**config.mk**
```make
export PLATFORM = ihp-sg13g2
export DESIGN_NAME = operand_collector
export DESIGN_NICKNAME = d
export VERILOG_FILES = /design/src/rtl/wallace_pkg.sv /design/src/rtl/operand_slot_bank.sv /design/src/rtl/operand_collector.sv
export SDC_FILE = /design/constraint.sdc
export NUM_CORES = 1
export LEC_CHECK = 0
export ABC_CLOCK_PERIOD_IN_PS = 1500
export BUFFER_PORTS_ARGS = -buffer_cell sg13g2_buf_4
export CAP_MARGIN = 30
export CELL_PAD_IN_SITES_DETAIL_PLACEMENT = 1
export CELL_PAD_IN_SITES_GLOBAL_PLACEMENT = 1
export CORE_MARGIN = 24
export CORE_UTILIZATION = 45
export DETAILED_ROUTE_END_ITERATION = 7
export PLACE_DENSITY = 0.92
export SKIP_LAST_GASP = 1
export SLEW_MARGIN = 10
export SYNTH_ARGS = -nofsm -noshare
export SYNTH_HDL_FRONTEND = slang
export SYNTH_HIERARCHICAL = 1
export SYNTH_SLANG_ARGS = --single-unit
```
**constraint.sdc**
```tcl
create_clock -name clk -period 1.5 [get_ports clk]
set_input_delay 0.15 -clock clk [delete_from_list [all_inputs] [get_ports clk]]
set_output_delay 0.15 -clock clk [all_outputs]
set_load 0.05 [all_outputs]
```
**src/rtl/wallace_pkg.sv**
```systemverilog
// Shared constants and state encoding for the six-operand 8-bit Wallace tree front end.
`default_nettype none

package wallace_pkg;
  localparam int N_OPS  = 6;
  localparam int OP_W   = 8;
  localparam int SUM_W  = 11;
  localparam int TREE_W = 10;
  localparam int CNT_W  = 3;

  typedef enum logic [1:0] {
    COLLECT = 2'd0,
    SUM     = 2'd1,
    HOLD    = 2'd2
  } state_t;
endpackage

`default_nettype wire

```
**src/rtl/operand_slot_bank.sv**
```systemverilog
// Six 8-bit operand slots with indexed write, synchronous clear and bit-major read-out.
`default_nettype none

module operand_slot_bank
  import wallace_pkg::*;
(
  input  logic                           clk,
  input  logic                           rst_n,
  input  logic                           wr_en,
  input  logic [CNT_W-1:0]               wr_idx,
  input  logic [OP_W-1:0]                wr_data,
  input  logic                           clr,
  output logic [OP_W-1:0][N_OPS-1:0]     x
);

  logic [N_OPS-1:0][OP_W-1:0] slots;

  for (genvar k = 0; k < N_OPS; k++) begin : g_slot
    always_ff @(posedge clk or negedge rst_n) begin
      if (!rst_n) begin
        slots[k] <= '0;
      end else if (clr) begin
        slots[k] <= '0;
      end else if (wr_en && (wr_idx == CNT_W'(k))) begin
        slots[k] <= wr_data;
      end
    end
  end

  // Transpose: the tree consumes one column of six bits per bit position.
  for (genvar b = 0; b < OP_W; b++) begin : g_bit
    for (genvar k = 0; k < N_OPS; k++) begin : g_op
      assign x[b][k] = slots[k][b];
    end
  end

endmodule

`default_nettype wire

```
**src/rtl/operand_collector.sv**
```systemverilog
// Buffers up to six operands, feeds them transposed to the Wallace tree and returns the
// registered 11-bit sum; a serial running sum supplies bit 10 and cross-checks the tree.
`default_nettype none

module operand_collector
  import wallace_pkg::*;
(
  input  logic                        clk,
  input  logic                        rst_n,
  input  logic                        in_valid,
  output logic                        in_ready,
  input  logic [OP_W-1:0]             in_data,
  input  logic                        in_last,
  output logic [OP_W-1:0][N_OPS-1:0]  tree_x,
  input  logic [TREE_W-1:0]           tree_s,
  output logic                        out_valid,
  input  logic                        out_ready,
  output logic [SUM_W-1:0]            out_sum,
  output logic [CNT_W-1:0]            out_count,
  output logic                        out_err
);

  state_t             state, next_state;
  logic [CNT_W-1:0]   cnt;
  logic [SUM_W-1:0]   run_sum;
  logic               accept;
  logic               group_done;
  logic               out_fire;

  always_comb begin
    in_ready   = (state == COLLECT);
    accept     = in_valid && in_ready;
    group_done = accept && (in_last || (cnt == CNT_W'(N_OPS - 1)));
    out_fire   = out_valid && out_ready;
    next_state = state;
    case (state)
      COLLECT: if (group_done) next_state = SUM;
      SUM:     next_state = HOLD;
      HOLD:    if (out_fire) next_state = COLLECT;
      default: next_state = COLLECT;
    endcase
  end

  always_ff @(posedge clk or negedge rst_n) begin
    if (!rst_n) begin
      state <= COLLECT;
    end else begin
      state <= next_state;
    end
  end

  always_ff @(posedge clk or negedge rst_n) begin
    if (!rst_n) begin
      cnt     <= '0;
      run_sum <= '0;
    end else if (out_fire) begin
      cnt     <= '0;
      run_sum <= '0;
    end else if (accept) begin
      cnt     <= cnt + CNT_W'(1);
      run_sum <= run_sum + SUM_W'(in_data);
    end
  end

  operand_slot_bank u_slots (
    .clk     (clk),
    .rst_n   (rst_n),
    .wr_en   (accept),
    .wr_idx  (cnt),
    .wr_data (in_data),
    .clr     (out_fire),
    .x       (tree_x)
  );

  // The tree only produces 10 bits; bit 10 comes from the running sum.
  always_ff @(posedge clk or negedge rst_n) begin
    if (!rst_n) begin
      out_valid <= 1'b0;
      out_sum   <= '0;
      out_count <= '0;
      out_err   <= 1'b0;
    end else if (state == SUM) begin
      out_valid <= 1'b1;
      out_sum   <= {run_sum[SUM_W-1], tree_s};
      out_count <= cnt;
      out_err   <= (tree_s != run_sum[TREE_W-1:0]);
    end else if (out_fire) begin
      out_valid <= 1'b0;
    end
  end

endmodule

`default_nettype wire
```
==> results summary, run 1 <==
The largest buffer count on any clock path came out at 2. The final number of hold-violating endpoints is 0. Of all nets on the critical path, the largest fanout is 7. The number of buffer cells added on primary ports is between 80 and 90. VDD sags by at most ~19 mV. The checks that failed: max-fanout violations.

The total I/O pin count is 88. The worst setup path is captured at a flop. The detailed-route wire length is 15600 um. The detail route stage leaves a number of antenna-violating nets equal to 0. The arrival time of data at the critical path endpoint came out at ~1600 ps.

In this run the tightest slew margin relative to its limit is roughly 86%. The CTS tree is built. The weighted congestion at the end of routability-driven global placement came out at 0.532. The total of flip-flops plus latches after synthesis came out at 80.

The initial cell density of the core is ~47%. The cell sitting at the root of the clock tree is a sg13g2_buf_4. For this run, the number of Yosys warnings is 4. The average footprint of a synthesized cell is 20.4 um^2. The min-delay analysis places its worst path in the category input port to flop. The minimum hold slack came out at 18.2 ps.

The worst-skew pair later-pin latency is 340 ps. For the final database, setup skew stands at 5.90 ps. Dividing the detail-routed via count by the number of cells gives 6.05.

At the pin with the least slew margin, the transition time is 355 ps. The final routed wire length divided by cell count came out at approximately 32 um. The detailed router's first-iteration violation count is between 100 and 150. The number of filler cells placed in the layout is 913.

The total track usage came out at 7.13%. The finished layout cell area came out at 9000 um^2. The HPWL after detailed placement is 12300 um. The startpoint kind of the worst setup timing path is a flop. The number of slew-limit violations in the final report came out at 0. The net count after synthesis came out at about 370. The total number of nets in the final design came out at 509. The synthesis-to-layout area growth is 28.2%. The die covers between 20000 and 30000 um^2.

The initial antenna violation count came out at 0. The netlist uses 29 different library cells. The cell count after placement is 455. The die span in y is approximately 170 um. The biggest area contributor in the post-synthesis netlist is sg13g2_dfrbpq_1.

The share of layout cells above drive strength 1 came out at 23.8%. The post-route DRC violation count came out at 0. The final critical-path share of the clock period is between 90 and 100%. Dividing total power by cell area gives a power density of roughly 1100 nW/um^2.

The deepest level of the CTS H-tree is 4. By instance count, the leading cell after synthesis is sg13g2_dfrbpq_1. The sum of overflow across all layers after global routing came out at 0. After clock tree synthesis, the clock-pin slew on the worst setup and hold paths is 30 ps. The TritonCTS buffer count came out at 17.

Once the clock tree was built, the resizer swapped 0 gates to a different size. The pin count of the biggest net entering global routing came out at 17. For this run, the top clock speed supported by timing is 702 MHz. For the worst setup path, the data required time is 1720 ps. Ranked by instance count, the synthesized netlist is headed by 80 x sg13g2_dfrbpq_1, 65 x sg13g2_mux2_1, 61 x sg13g2_nor2b_1. The number of maximum-capacitance constraint violations is 0. The horizontal extent of the die is 173 um.

The via count of the routed design is slightly below 3000. The tree built by TritonCTS fans out to 80 sinks. The main flop type after synthesis is sg13g2_dfrbpq_1. The placeable core region is roughly 15000 um^2. The synthesized cell area came out at 7020 um^2.

Ranked by total cell area, the synthesized netlist is headed by sg13g2_dfrbpq_1 56%, sg13g2_mux2_1 17%, sg13g2_nor2b_1 7.9%, sg13g2_xnor2_1 3.5%, sg13g2_nor2_1 2.2%. The number of standard cells in the layout, taps in and fillers out is 484. Counting every instance in the synthesized netlist gives about 350. The floorplan has 32 rows. The final setup violation count came out at 0. Before antenna repair, the detailed router went through 4 iterations. The standard cell area after detailed placement is 8420 um^2. The leakage power came out at between 400 and 500 nW. The flow ran to the end, but the final reports show violations.

The number of global-route vias before repair came out at roughly 3300. Cells fill 59.6% of the core in the end. The first global-routing pass estimated roughly 24000 um of wire.

The total negative slack for setup checks is 0 ps. For the finished layout, the period the worst path requires is 1420 ps. The number of inserted diodes came out at 0. The number of tap cells added at floorplan came out at 0.

The share of Yosys cell area claimed by the top area cell type is a little under three fifths. The number of max-fanout violations in the final report is 1. The register area share after synthesis is 55.8%. The critical path is of the flop to flop type.
worst max-delay path, stage by stage, from the launching register on:
cell,delay [ps]
sg13g2_dfrbpq_1,200
sg13g2_nor2_2,100
sg13g2_nand2_2,80
sg13g2_buf_1,160
sg13g2_a21oi_1,150
sg13g2_nand3_1,120
sg13g2_o21ai_1,130
sg13g2_buf_2,130
sg13g2_nand2_1,80
sg13g2_mux2_1,140
metal layers:
layer	vias to the layer above	wire length (um)	global-route usage, %
Metal5	-	0	0
Metal4	0	136	0.0146
Metal1	1501	-	-
Metal3	36	7180	11.9
Metal2	1392	8280	17.1
what timing repair did:
| item | 4_1_cts | 5_1_grt |
|---|---|---|
| hold buffers | 4 | 7 |
| setup endpoints to repair | 0 | 2 |
| setup buffers | 0 | 1 |
| hold endpoints to repair | 3 | 8 |
per-stage QoR:
stage,power (mW),setup slack [ps]
floorplan,7.07,115
global placement,8.39,196
detailed placement,8.52,117
CTS,9.91,96.3
global route,10.3,-14.7
finish,9.82,75.3
layout by cell type (no fill, tap or decap), types with 2 or more instances in the layout:
cell / Yosys / final
sg13g2_buf_4: 3 / 89
sg13g2_dfrbpq_1: 80 / 80
sg13g2_mux2_1: 65 / 65
sg13g2_nor2b_1: 61 / 61
sg13g2_buf_1: 8 / 36
sg13g2_nor2_1: 21 / 20
sg13g2_xnor2_1: 17 / 17
sg13g2_buf_8: 1 / 16
sg13g2_nand2_1: 13 / 13
sg13g2_dlygate4sd3_1: 0 / 11
sg13g2_o21ai_1: 10 / 10
sg13g2_inv_1: 9 / 9
sg13g2_a21oi_1: 9 / 9
sg13g2_and2_1: 7 / 7
sg13g2_nand3_1: 7 / 7
sg13g2_xor2_1: 6 / 6
sg13g2_nand2_2: 3 / 3
sg13g2_nand2b_1: 3 / 3
sg13g2_nand4_1: 3 / 3
sg13g2_a221oi_1: 2 / 2
sg13g2_a21o_1: 2 / 2
sg13g2_or3_1: 2 / 2
sg13g2_nor3_1: 2 / 2
sg13g2_nor4_1: 2 / 2
sg13g2_buf_2: 3 / 2
sg13g2_nor2b_2: 2 / 2
worst paths after layout:
path                            slack (ps)       start  depth (start not counted)             to
min in group asynchronous              400       rst_n                          2     out_sum[8]
max in group asynchronous              670       rst_n                          4  u_slots/x[30]
worst min-delay path                    20   tree_s[0]                          2     out_sum[0]
worst max-delay path                    80    state[0]                          9    run_sum[10]
worst max register to register          80    state[0]                          9    run_sum[10]
worst min register to register         320  out_sum[1]                          1     out_sum[1]
sequential cells by signal, summed over array words and instances, names as in the netlist:
name	flops
u_slots/x	48
out_sum	11
run_sum	11
cnt	3
out_count	3
state	2
out_err	1
out_valid	1
kinds of logic after synthesis:
| group | count (synthesis) | share of synthesized area (%) |
|---|---|---|
| AO/OA/AOI/OAI | 24 | 3.44 |
| XOR/XNOR | 23 | 4.75 |
| buffers and inverters | 24 | 2.87 |
| flip-flops | 80 | 55.8 |
| multiplexers | 65 | 16.8 |
| AND/OR/NAND/NOR | 129 | 16.4 |
power by group:
part           switching, mW  total, mW  internal, mW
Clock                  0.525       1.33         0.803
Combinational           2.19       3.89          1.70
Sequential             0.436       4.61          4.17
Total                   3.15       9.82          6.68
final cells by class:
class	count	area (um^2)	share of cell area, %
multi-input cells	241	2910	32.3
clock buffers	17	392	4.35
repair buffers	137	1740	19.3
flip-flops and latches	80	3920	43.5
inverters	9	49.0	0.544
No activity file was read; power rests on OpenSTA's default activity.
==> run 2: changes to the inputs <==
Settings changed: MAX_ROUTING_LAYER from default to Metal4, RECOVER_POWER from default to 50.
==> results summary, run 2 (synthesis gave the netlist of run 1 again) <==
The transition time of the tightest slew-check pin is 351 ps (was 355 ps). The root buffer selected by CTS was sg13g2_buf_4 (unchanged). The most common cell after layout, fill and taps aside is sg13g2_dfrbpq_1 (was sg13g2_buf_4). The minimum hold slack was 112 ps (was 18.2 ps). The detailed-route wire length came to 15800 um (was 15600 um). The worst slew slack as a fraction of its limit is 86.0% (was 85.9%). The antenna violation net count after detailed routing is 0 (unchanged). The total track usage is 9.88% (was 7.13%).

The total number of nets in the final design is 512 (was 509). The synthesis-to-layout area growth came out at 25.4% (was 28.2%). The reg-to-reg setup timing slack is 60 ps (was 80 ps). The highest achievable clock rate came out at 697 MHz (was 702 MHz). The highest ir drop seen on vdd is 14.9 mV (was 18.9 mV). The post-route minimum period came out at 1440 ps (was 1420 ps). The count of standard-cell rows is 32 (unchanged). The total I/O pin count came out at 88 (unchanged). The initial cell density of the core came out at 46.5% (unchanged). The number of buffer cells added on primary ports came to 87 (unchanged).

Result of the run: finished with violations (unchanged). The count of cells resized by post-cts repair came out at 0 (unchanged). The worst-case clock skew came out at 3.86 ps (was 5.90 ps). The pin count of the biggest net entering global routing came to 17 (unchanged). The arrival time of data at the critical path endpoint is 1660 ps (was 1640 ps).

The wire length of the first global-routing pass came out at 24300 um (was 24100 um). The worst hold path startpoint was in_data[0] (was tree_s[0]). The worst min-delay path class is input port to flop (unchanged).

The initial antenna violation count came out at 0 (unchanged). The total die area came out at 29900 um^2 (unchanged). The hold path endpoint was run_sum[0] (was out_sum[0]).

The TritonCTS buffer count came to 17 (unchanged). The number of cells on the worst reg-to-reg path is 8 (was 9). The placeable core region is 15100 um^2 (unchanged). The startpoint of the worst register-to-register path is run_sum[0] (was state[0]).

The share of layout cells above drive strength 1 is 16.6% (was 23.8%). The weighted congestion at the end of routability-driven global placement came out at 0.660 (was 0.532). The final setup violation count is 0 (unchanged). The number of cells on the worst hold path came to 4 (was 2).

The via density per instance is 6.04 (was 6.05). The first-pass detailed-route iteration total was 4 (unchanged). The CTS tree is built (unchanged). The area taken by flip-flops and latches was 3920 um^2 (unchanged).

The leakage power came out at 410 nW (was 406 nW). The clock sink count is 80 (unchanged). The data required time at the worst endpoint is 1720 ps (about the same). The via count of the routed design is 2942 (was 2929). Commonest non-fill, non-tap cells in the layout: 80 x sg13g2_dfrbpq_1, 70 x sg13g2_buf_1, 65 x sg13g2_mux2_1 (was 89 x sg13g2_buf_4, 80 x sg13g2_dfrbpq_1, 65 x sg13g2_mux2_1). The post-route DRC violation count is 0 (unchanged). The detailed router's first-iteration violation count came out at 107 (unchanged). The largest buffer count on any clock path came out at 2 (unchanged). The number of filler cells placed in the layout is 929 (was 913). The register clock-pin slew on the reported worst setup and hold paths was 30 ps (about the same). The worst-skew pair later-pin latency came out at 340 ps (about the same). The die span in y was 173 um (unchanged). The type of element capturing the critical path is a flop (unchanged). The final critical-path share of the clock period is 95.7% (was 95.0%). The detailed placer's ending HPWL came to 12300 um (unchanged). The startpoint kind of the worst setup timing path was a flop (unchanged). The number of tap cells added at floorplan is 0 (unchanged).

The final routed wire length divided by cell count came out at 32.5 um (was 32.2 um). The number of max-fanout violations in the final report was 1 (unchanged). The maximum net fanout on the critical path is 5 (was 7). The capture point of the worst reg-to-reg path is run_sum[10] (unchanged). The total area of multi-input combinational cells is 2910 um^2 (unchanged). The sum of overflow across all layers after global routing is 0 (unchanged).

The path type of the worst setup path was flop to flop (unchanged). The total negative slack for setup checks is 0 ps (unchanged). The final number of hold-violating endpoints came out at 0 (unchanged). The flip-flop count of the largest register, all copies and words added came out at 48 (unchanged).

The horizontal extent of the die is 173 um (unchanged). The number of maximum-capacitance constraint violations is 0 (unchanged). Violations in the final reports: max-fanout violations (unchanged). The number of global-route vias before repair is 3266 (was 3261). The deepest level of the CTS H-tree is 4 (unchanged).

The number of slew-limit violations in the final report is 0 (unchanged). The number of inserted diodes is 0 (unchanged). The ratio of total power to cell area is 1090 nW/um^2 (about the same).
[run 2: cell count changes in the layout (fill, tap and decap cells not counted), sizes merged]
cell	change
dlygate4sd3	+3
[run 2: through the flow]
stage / power, mW / cells / cell area (um^2) / setup slack [ps] / util (%)
4_1_cts: 9.91 / 476 / 8880 / 96.3 / 58.8
5_1_grt: 10.0 / 487 / 8810 / -52.6 / 58.4
6_report: 9.58 / 487 / 8810 / 64.7 / 58.4
3_5_place_dp: 8.52 / 455 / 8420 / 117 / 55.8
2_1_floorplan: 7.07 / 345 / 7030 / 115 / -
3_3_place_gp: 8.39 / 455 / 8420 / 196 / 55.8
[run 2: worst max-delay path: stages (launching register included)]
cell and delay (ps):
sg13g2_dfrbpq_1 240, sg13g2_nand3_1 140, sg13g2_a221oi_1 210, sg13g2_or3_2 170, sg13g2_a21oi_2 70, sg13g2_o21ai_1 130
sg13g2_buf_2 140, sg13g2_nand2_1 80, sg13g2_mux2_1 140
[run 2: what timing repair did]
action,CTS,global route
hold endpoints to repair,3,11
hold buffers,4,10
setup endpoints to repair,0,2
setup buffers,0,1
[run 2: worst max path at each step]
stage / from / end / slack (ps) / cells past startpoint
floorplan: state[0] / u_slots/x[2] / 110 / 8
global placement: run_sum[0] / run_sum[6] / 200 / 7
detailed placement: state[0] / run_sum[10] / 120 / 8
CTS: run_sum[0] / run_sum[10] / 100 / 7
global route: state[0] / run_sum[10] / -50 / 9
finish: run_sum[0] / run_sum[10] / 60 / 8
[run 2: where the power goes]
group,internal [mW],total [mW],switching (mW)
Sequential,4.17,4.59,0.418
Combinational,1.46,3.66,2.19
Clock,0.803,1.34,0.532
Total,6.44,9.58,3.14
[run 2: area by class of cell]
type,count,share of cell area (%)
Clock buffer,17,4.45
Inverter,9,0.556
Multi-Input combinational cell,241,33.0
Sequential cell,80,44.5
Timing Repair Buffer,140,17.5
[run 2: layer usage]
layer	GRT usage (%)	vias to the layer above	wire (um)
Metal2	17.0	1405	8480
Metal5	-	-	0
Metal4	0.0146	0	118
Metal3	12.0	32	7200
Metal1	-	1505	-
==> run 3: changes to the inputs <==
--- a/config.mk
+++ b/config.mk
@@ -12,8 +12,9 @@
 export CELL_PAD_IN_SITES_GLOBAL_PLACEMENT = 1
 export CORE_MARGIN = 24
-export CORE_UTILIZATION = 45
+export CORE_UTILIZATION = 25
 export DETAILED_ROUTE_END_ITERATION = 7
+export GPL_TIMING_DRIVEN = 0
 export MAX_ROUTING_LAYER = Metal4
-export PLACE_DENSITY = 0.92
+export PLACE_DENSITY = 0.6
 export RECOVER_POWER = 50
 export SKIP_LAST_GASP = 1
==> constraint.sdc (replaced) <==
create_clock -name clk -period 1.5 [get_ports clk]
set_input_delay 0.15 -clock clk [delete_from_list [all_inputs] [get_ports clk]]
set_output_delay 0.15 -clock clk [all_outputs]
set_load 0.005 [all_outputs]
==> results summary, run 3 (synthesis gave the netlist of run 1 again) <==
The sequential power share came to 48.1% (was 47.9%). The total area of multi-input combinational cells is 2930 um^2 (was 2910 um^2). The flip-flop count of the largest register, all copies and words added is 48 (unchanged). The most common cell after layout, fill and taps aside is sg13g2_dfrbpq_1 (unchanged). The via count of the routed design came out at 2927 (was 2942). The highest achievable clock rate came out at 709 MHz (was 697 MHz). The standard cell area after detailed placement was 8490 um^2 (was 8420 um^2). The data required time at the worst endpoint came to 1680 ps (was 1720 ps).

The worst slew slack as a fraction of its limit came to 84.8% (was 86.0%). The die span in y was 216 um (was 173 um). The root buffer selected by CTS is sg13g2_buf_8 (was sg13g2_buf_4).

The worst-skew pair later-pin latency is 290 ps (was 340 ps). The detailed router's first-iteration violation count came to 94 (was 107). The startpoint kind of the worst setup timing path is a flop (unchanged). The total negative slack for setup checks came to 0 ps (unchanged). The horizontal extent of the die is 216 um (was 173 um). The path type of the worst setup path was flop to flop (unchanged). The proportion of total power due to net switching came out at 22.3% (was 32.8%). The ratio of total power to cell area came to 1020 nW/um^2 (was 1090 nW/um^2). The via density per instance came out at 6.07 (was 6.04). The worst-case clock skew is 6.99 ps (was 3.86 ps). The reported net switching power came out at 2.13 mW (was 3.14 mW). The final critical-path share of the clock period came out at 94.0% (was 95.7%). The cell internal power dissipation is 7.39 mW (was 6.44 mW).

The maximum net fanout on the critical path was 4 (was 5). The number of cells on the worst hold path is 3 (was 4). The area taken by flip-flops and latches is 3920 um^2 (about the same). The antenna violation net count after detailed routing came to 0 (unchanged).

The post-route minimum period came out at 1410 ps (was 1440 ps). The reg-to-reg setup timing slack came out at 90 ps (was 60 ps). The leakage power came to 1150 nW (was 410 nW).

The total I/O pin count came out at 88 (unchanged). The number of global-route vias before repair came out at 3226 (was 3266). Result of the run: finished with violations (unchanged). The type of element capturing the critical path is a flop (unchanged). The worst min-delay path class is input port to flop (unchanged). The placeable core region came out at 27200 um^2 (was 15100 um^2). The pin count of the biggest net entering global routing is 17 (unchanged). The hold path endpoint was state[0] (was run_sum[0]). The number of slew-limit violations in the final report is 0 (unchanged). The number of inserted diodes came to 0 (unchanged). The weighted congestion at the end of routability-driven global placement is 0.613 (was 0.660).

The post-route DRC violation count came out at 0 (unchanged). The clock network fraction of total power came out at 24.0% (was 13.9%). The count of standard-cell rows was 43 (was 32). Setup repair after global routing left no endpoint under its margin.

The initial cell density of the core is 25.8% (was 46.5%). The first-pass detailed-route iteration total came to 4 (unchanged). The largest buffer count on any clock path came out at 2 (unchanged). The startpoint of the worst register-to-register path is run_sum[1] (was run_sum[0]). The number of tap cells added at floorplan is 0 (unchanged).

The placement-stage worst setup slack is -261 ps (was 117 ps). The final setup violation count is 0 (unchanged). The CTS tree is built (unchanged). The capture point of the worst reg-to-reg path was run_sum[10] (unchanged). The number of cells on the worst reg-to-reg path was 7 (was 8). The minimum hold slack came out at 28.8 ps (was 112 ps).

The share of layout cells above drive strength 1 came out at 18.9% (was 16.6%). The number of filler cells placed in the layout came out at 1837 (was 929). The number of maximum-capacitance constraint violations came out at 0 (unchanged). The transition time of the tightest slew-check pin came to 381 ps (was 351 ps). The initial antenna violation count is 0 (unchanged). The detailed-route wire length was 17600 um (was 15800 um). The finished layout cell area is 9360 um^2 (was 8810 um^2).

The register clock-pin slew on the reported worst setup and hold paths came out at 30 ps (about the same). The detailed placer's ending HPWL is 13800 um (was 12300 um). The number of max-fanout violations in the final report was 1 (unchanged).

The overall power after layout came out at 9.52 mW (was 9.58 mW). The portion of total power attributed to combinational logic is 27.9% (was 38.2%). Commonest non-fill, non-tap cells in the layout: 79 x sg13g2_dfrbpq_1, 65 x sg13g2_mux2_1, 57 x sg13g2_nor2b_1 (was 80 x sg13g2_dfrbpq_1, 70 x sg13g2_buf_1, 65 x sg13g2_mux2_1). The clock sink count is 80 (unchanged). The total number of nets in the final design is 507 (was 512). Violations in the final reports: max-fanout violations (unchanged). The highest ir drop seen on vdd came out at 7.30 mV (was 14.9 mV). The synthesis-to-layout area growth is 33.2% (was 25.4%).

The arrival time of data at the critical path endpoint is 1590 ps (was 1660 ps). The TritonCTS buffer count came out at 17 (unchanged). The start point of the critical path is run_sum[1] (was run_sum[0]). The final number of hold-violating endpoints was 0 (unchanged).

The final routed wire length divided by cell count is 36.4 um (was 32.5 um). The total die area is 46500 um^2 (was 29900 um^2). The sum of overflow across all layers after global routing is 0 (unchanged). The number of buffer cells added on primary ports came to 87 (unchanged). The worst hold path startpoint is in_last (was in_data[0]).

The deepest level of the CTS H-tree came to 4 (unchanged). The minimum setup slack in the final design is 90.2 ps (was 64.7 ps). The wire length of the first global-routing pass is 25200 um (was 24300 um).

The total track usage is 7.08% (was 9.88%).
run 3: cell types whose count changed in the layout (fill, tap and decap cells not counted), moves of 4 or more:
| cell | delta |
|---|---|
| sg13g2_dlygate4sd2_1 | +41 |
| sg13g2_buf_1 | -36 |
| sg13g2_buf_16 | +16 |
| sg13g2_dlygate4sd3_1 | -13 |
| sg13g2_buf_8 | -11 |
| sg13g2_buf_4 | -9 |
| sg13g2_buf_2 | +7 |
| sg13g2_nor2b_1 | -4 |
| sg13g2_nor2b_2 | +4 |
run 3: how the worst max path moves through the flow:
stage,to
6_report,run_sum[10]
3_5_place_dp,u_slots/x[29]
4_1_cts,u_slots/x[41]
2_1_floorplan,u_slots/x[2]
5_1_grt,u_slots/x[1]
3_3_place_gp,u_slots/x[29]
run 3: area by class of cell:
cell class	count	area share [%]
clock buffer	17	8.01
sequential	80	41.9
inverter	9	0.543
timing repair buffer	121	16.6
buffer	14	1.67
multi-input combinational	241	31.3
run 3: power by group through the flow:
stage,clock (mW),combinational [mW],sequential (mW)
global route,2.40,2.93,4.67
detailed placement,0,2.75,4.64
global placement,0,2.62,4.63
CTS,2.32,2.79,4.63
finish,2.29,2.66,4.58
floorplan,0,1.38,4.51
run 3: per-stage QoR:
stage	cells	utilization, %
finish	482	34.4
global route	482	34.4
CTS	478	34.2
detailed placement	460	31.2
global placement	432	30.4
floorplan	345	-
run 3: repair_timing:
item | in CTS | in global routing
resized for setup | 17 | 8
setup buffers | 0 | 5
cloned | 0 | 0
setup endpoints to repair | 48 | 55
hold endpoints to repair | 1 | 0
hold buffers | 1 | 0
pin swaps | 0 | 6
run 3: metal layers:
metal   vias up  wire (um)  global-route usage, %
Metal3       24       8390                   8.55
Metal4        0        239                      0
Metal5        -          0                      -
Metal1     1498          -                      -
Metal2     1405       8920                   12.3
run 3: worst max-delay path, cell delays in order, from the launching register on:
cell             delay [ps]
sg13g2_dfrbpq_1         240
sg13g2_nand3_1          140
sg13g2_a221oi_1         210
sg13g2_or3_2            170
sg13g2_a21oi_2           80
sg13g2_o21ai_1          210
sg13g2_nand2_1          110
sg13g2_mux2_1           140
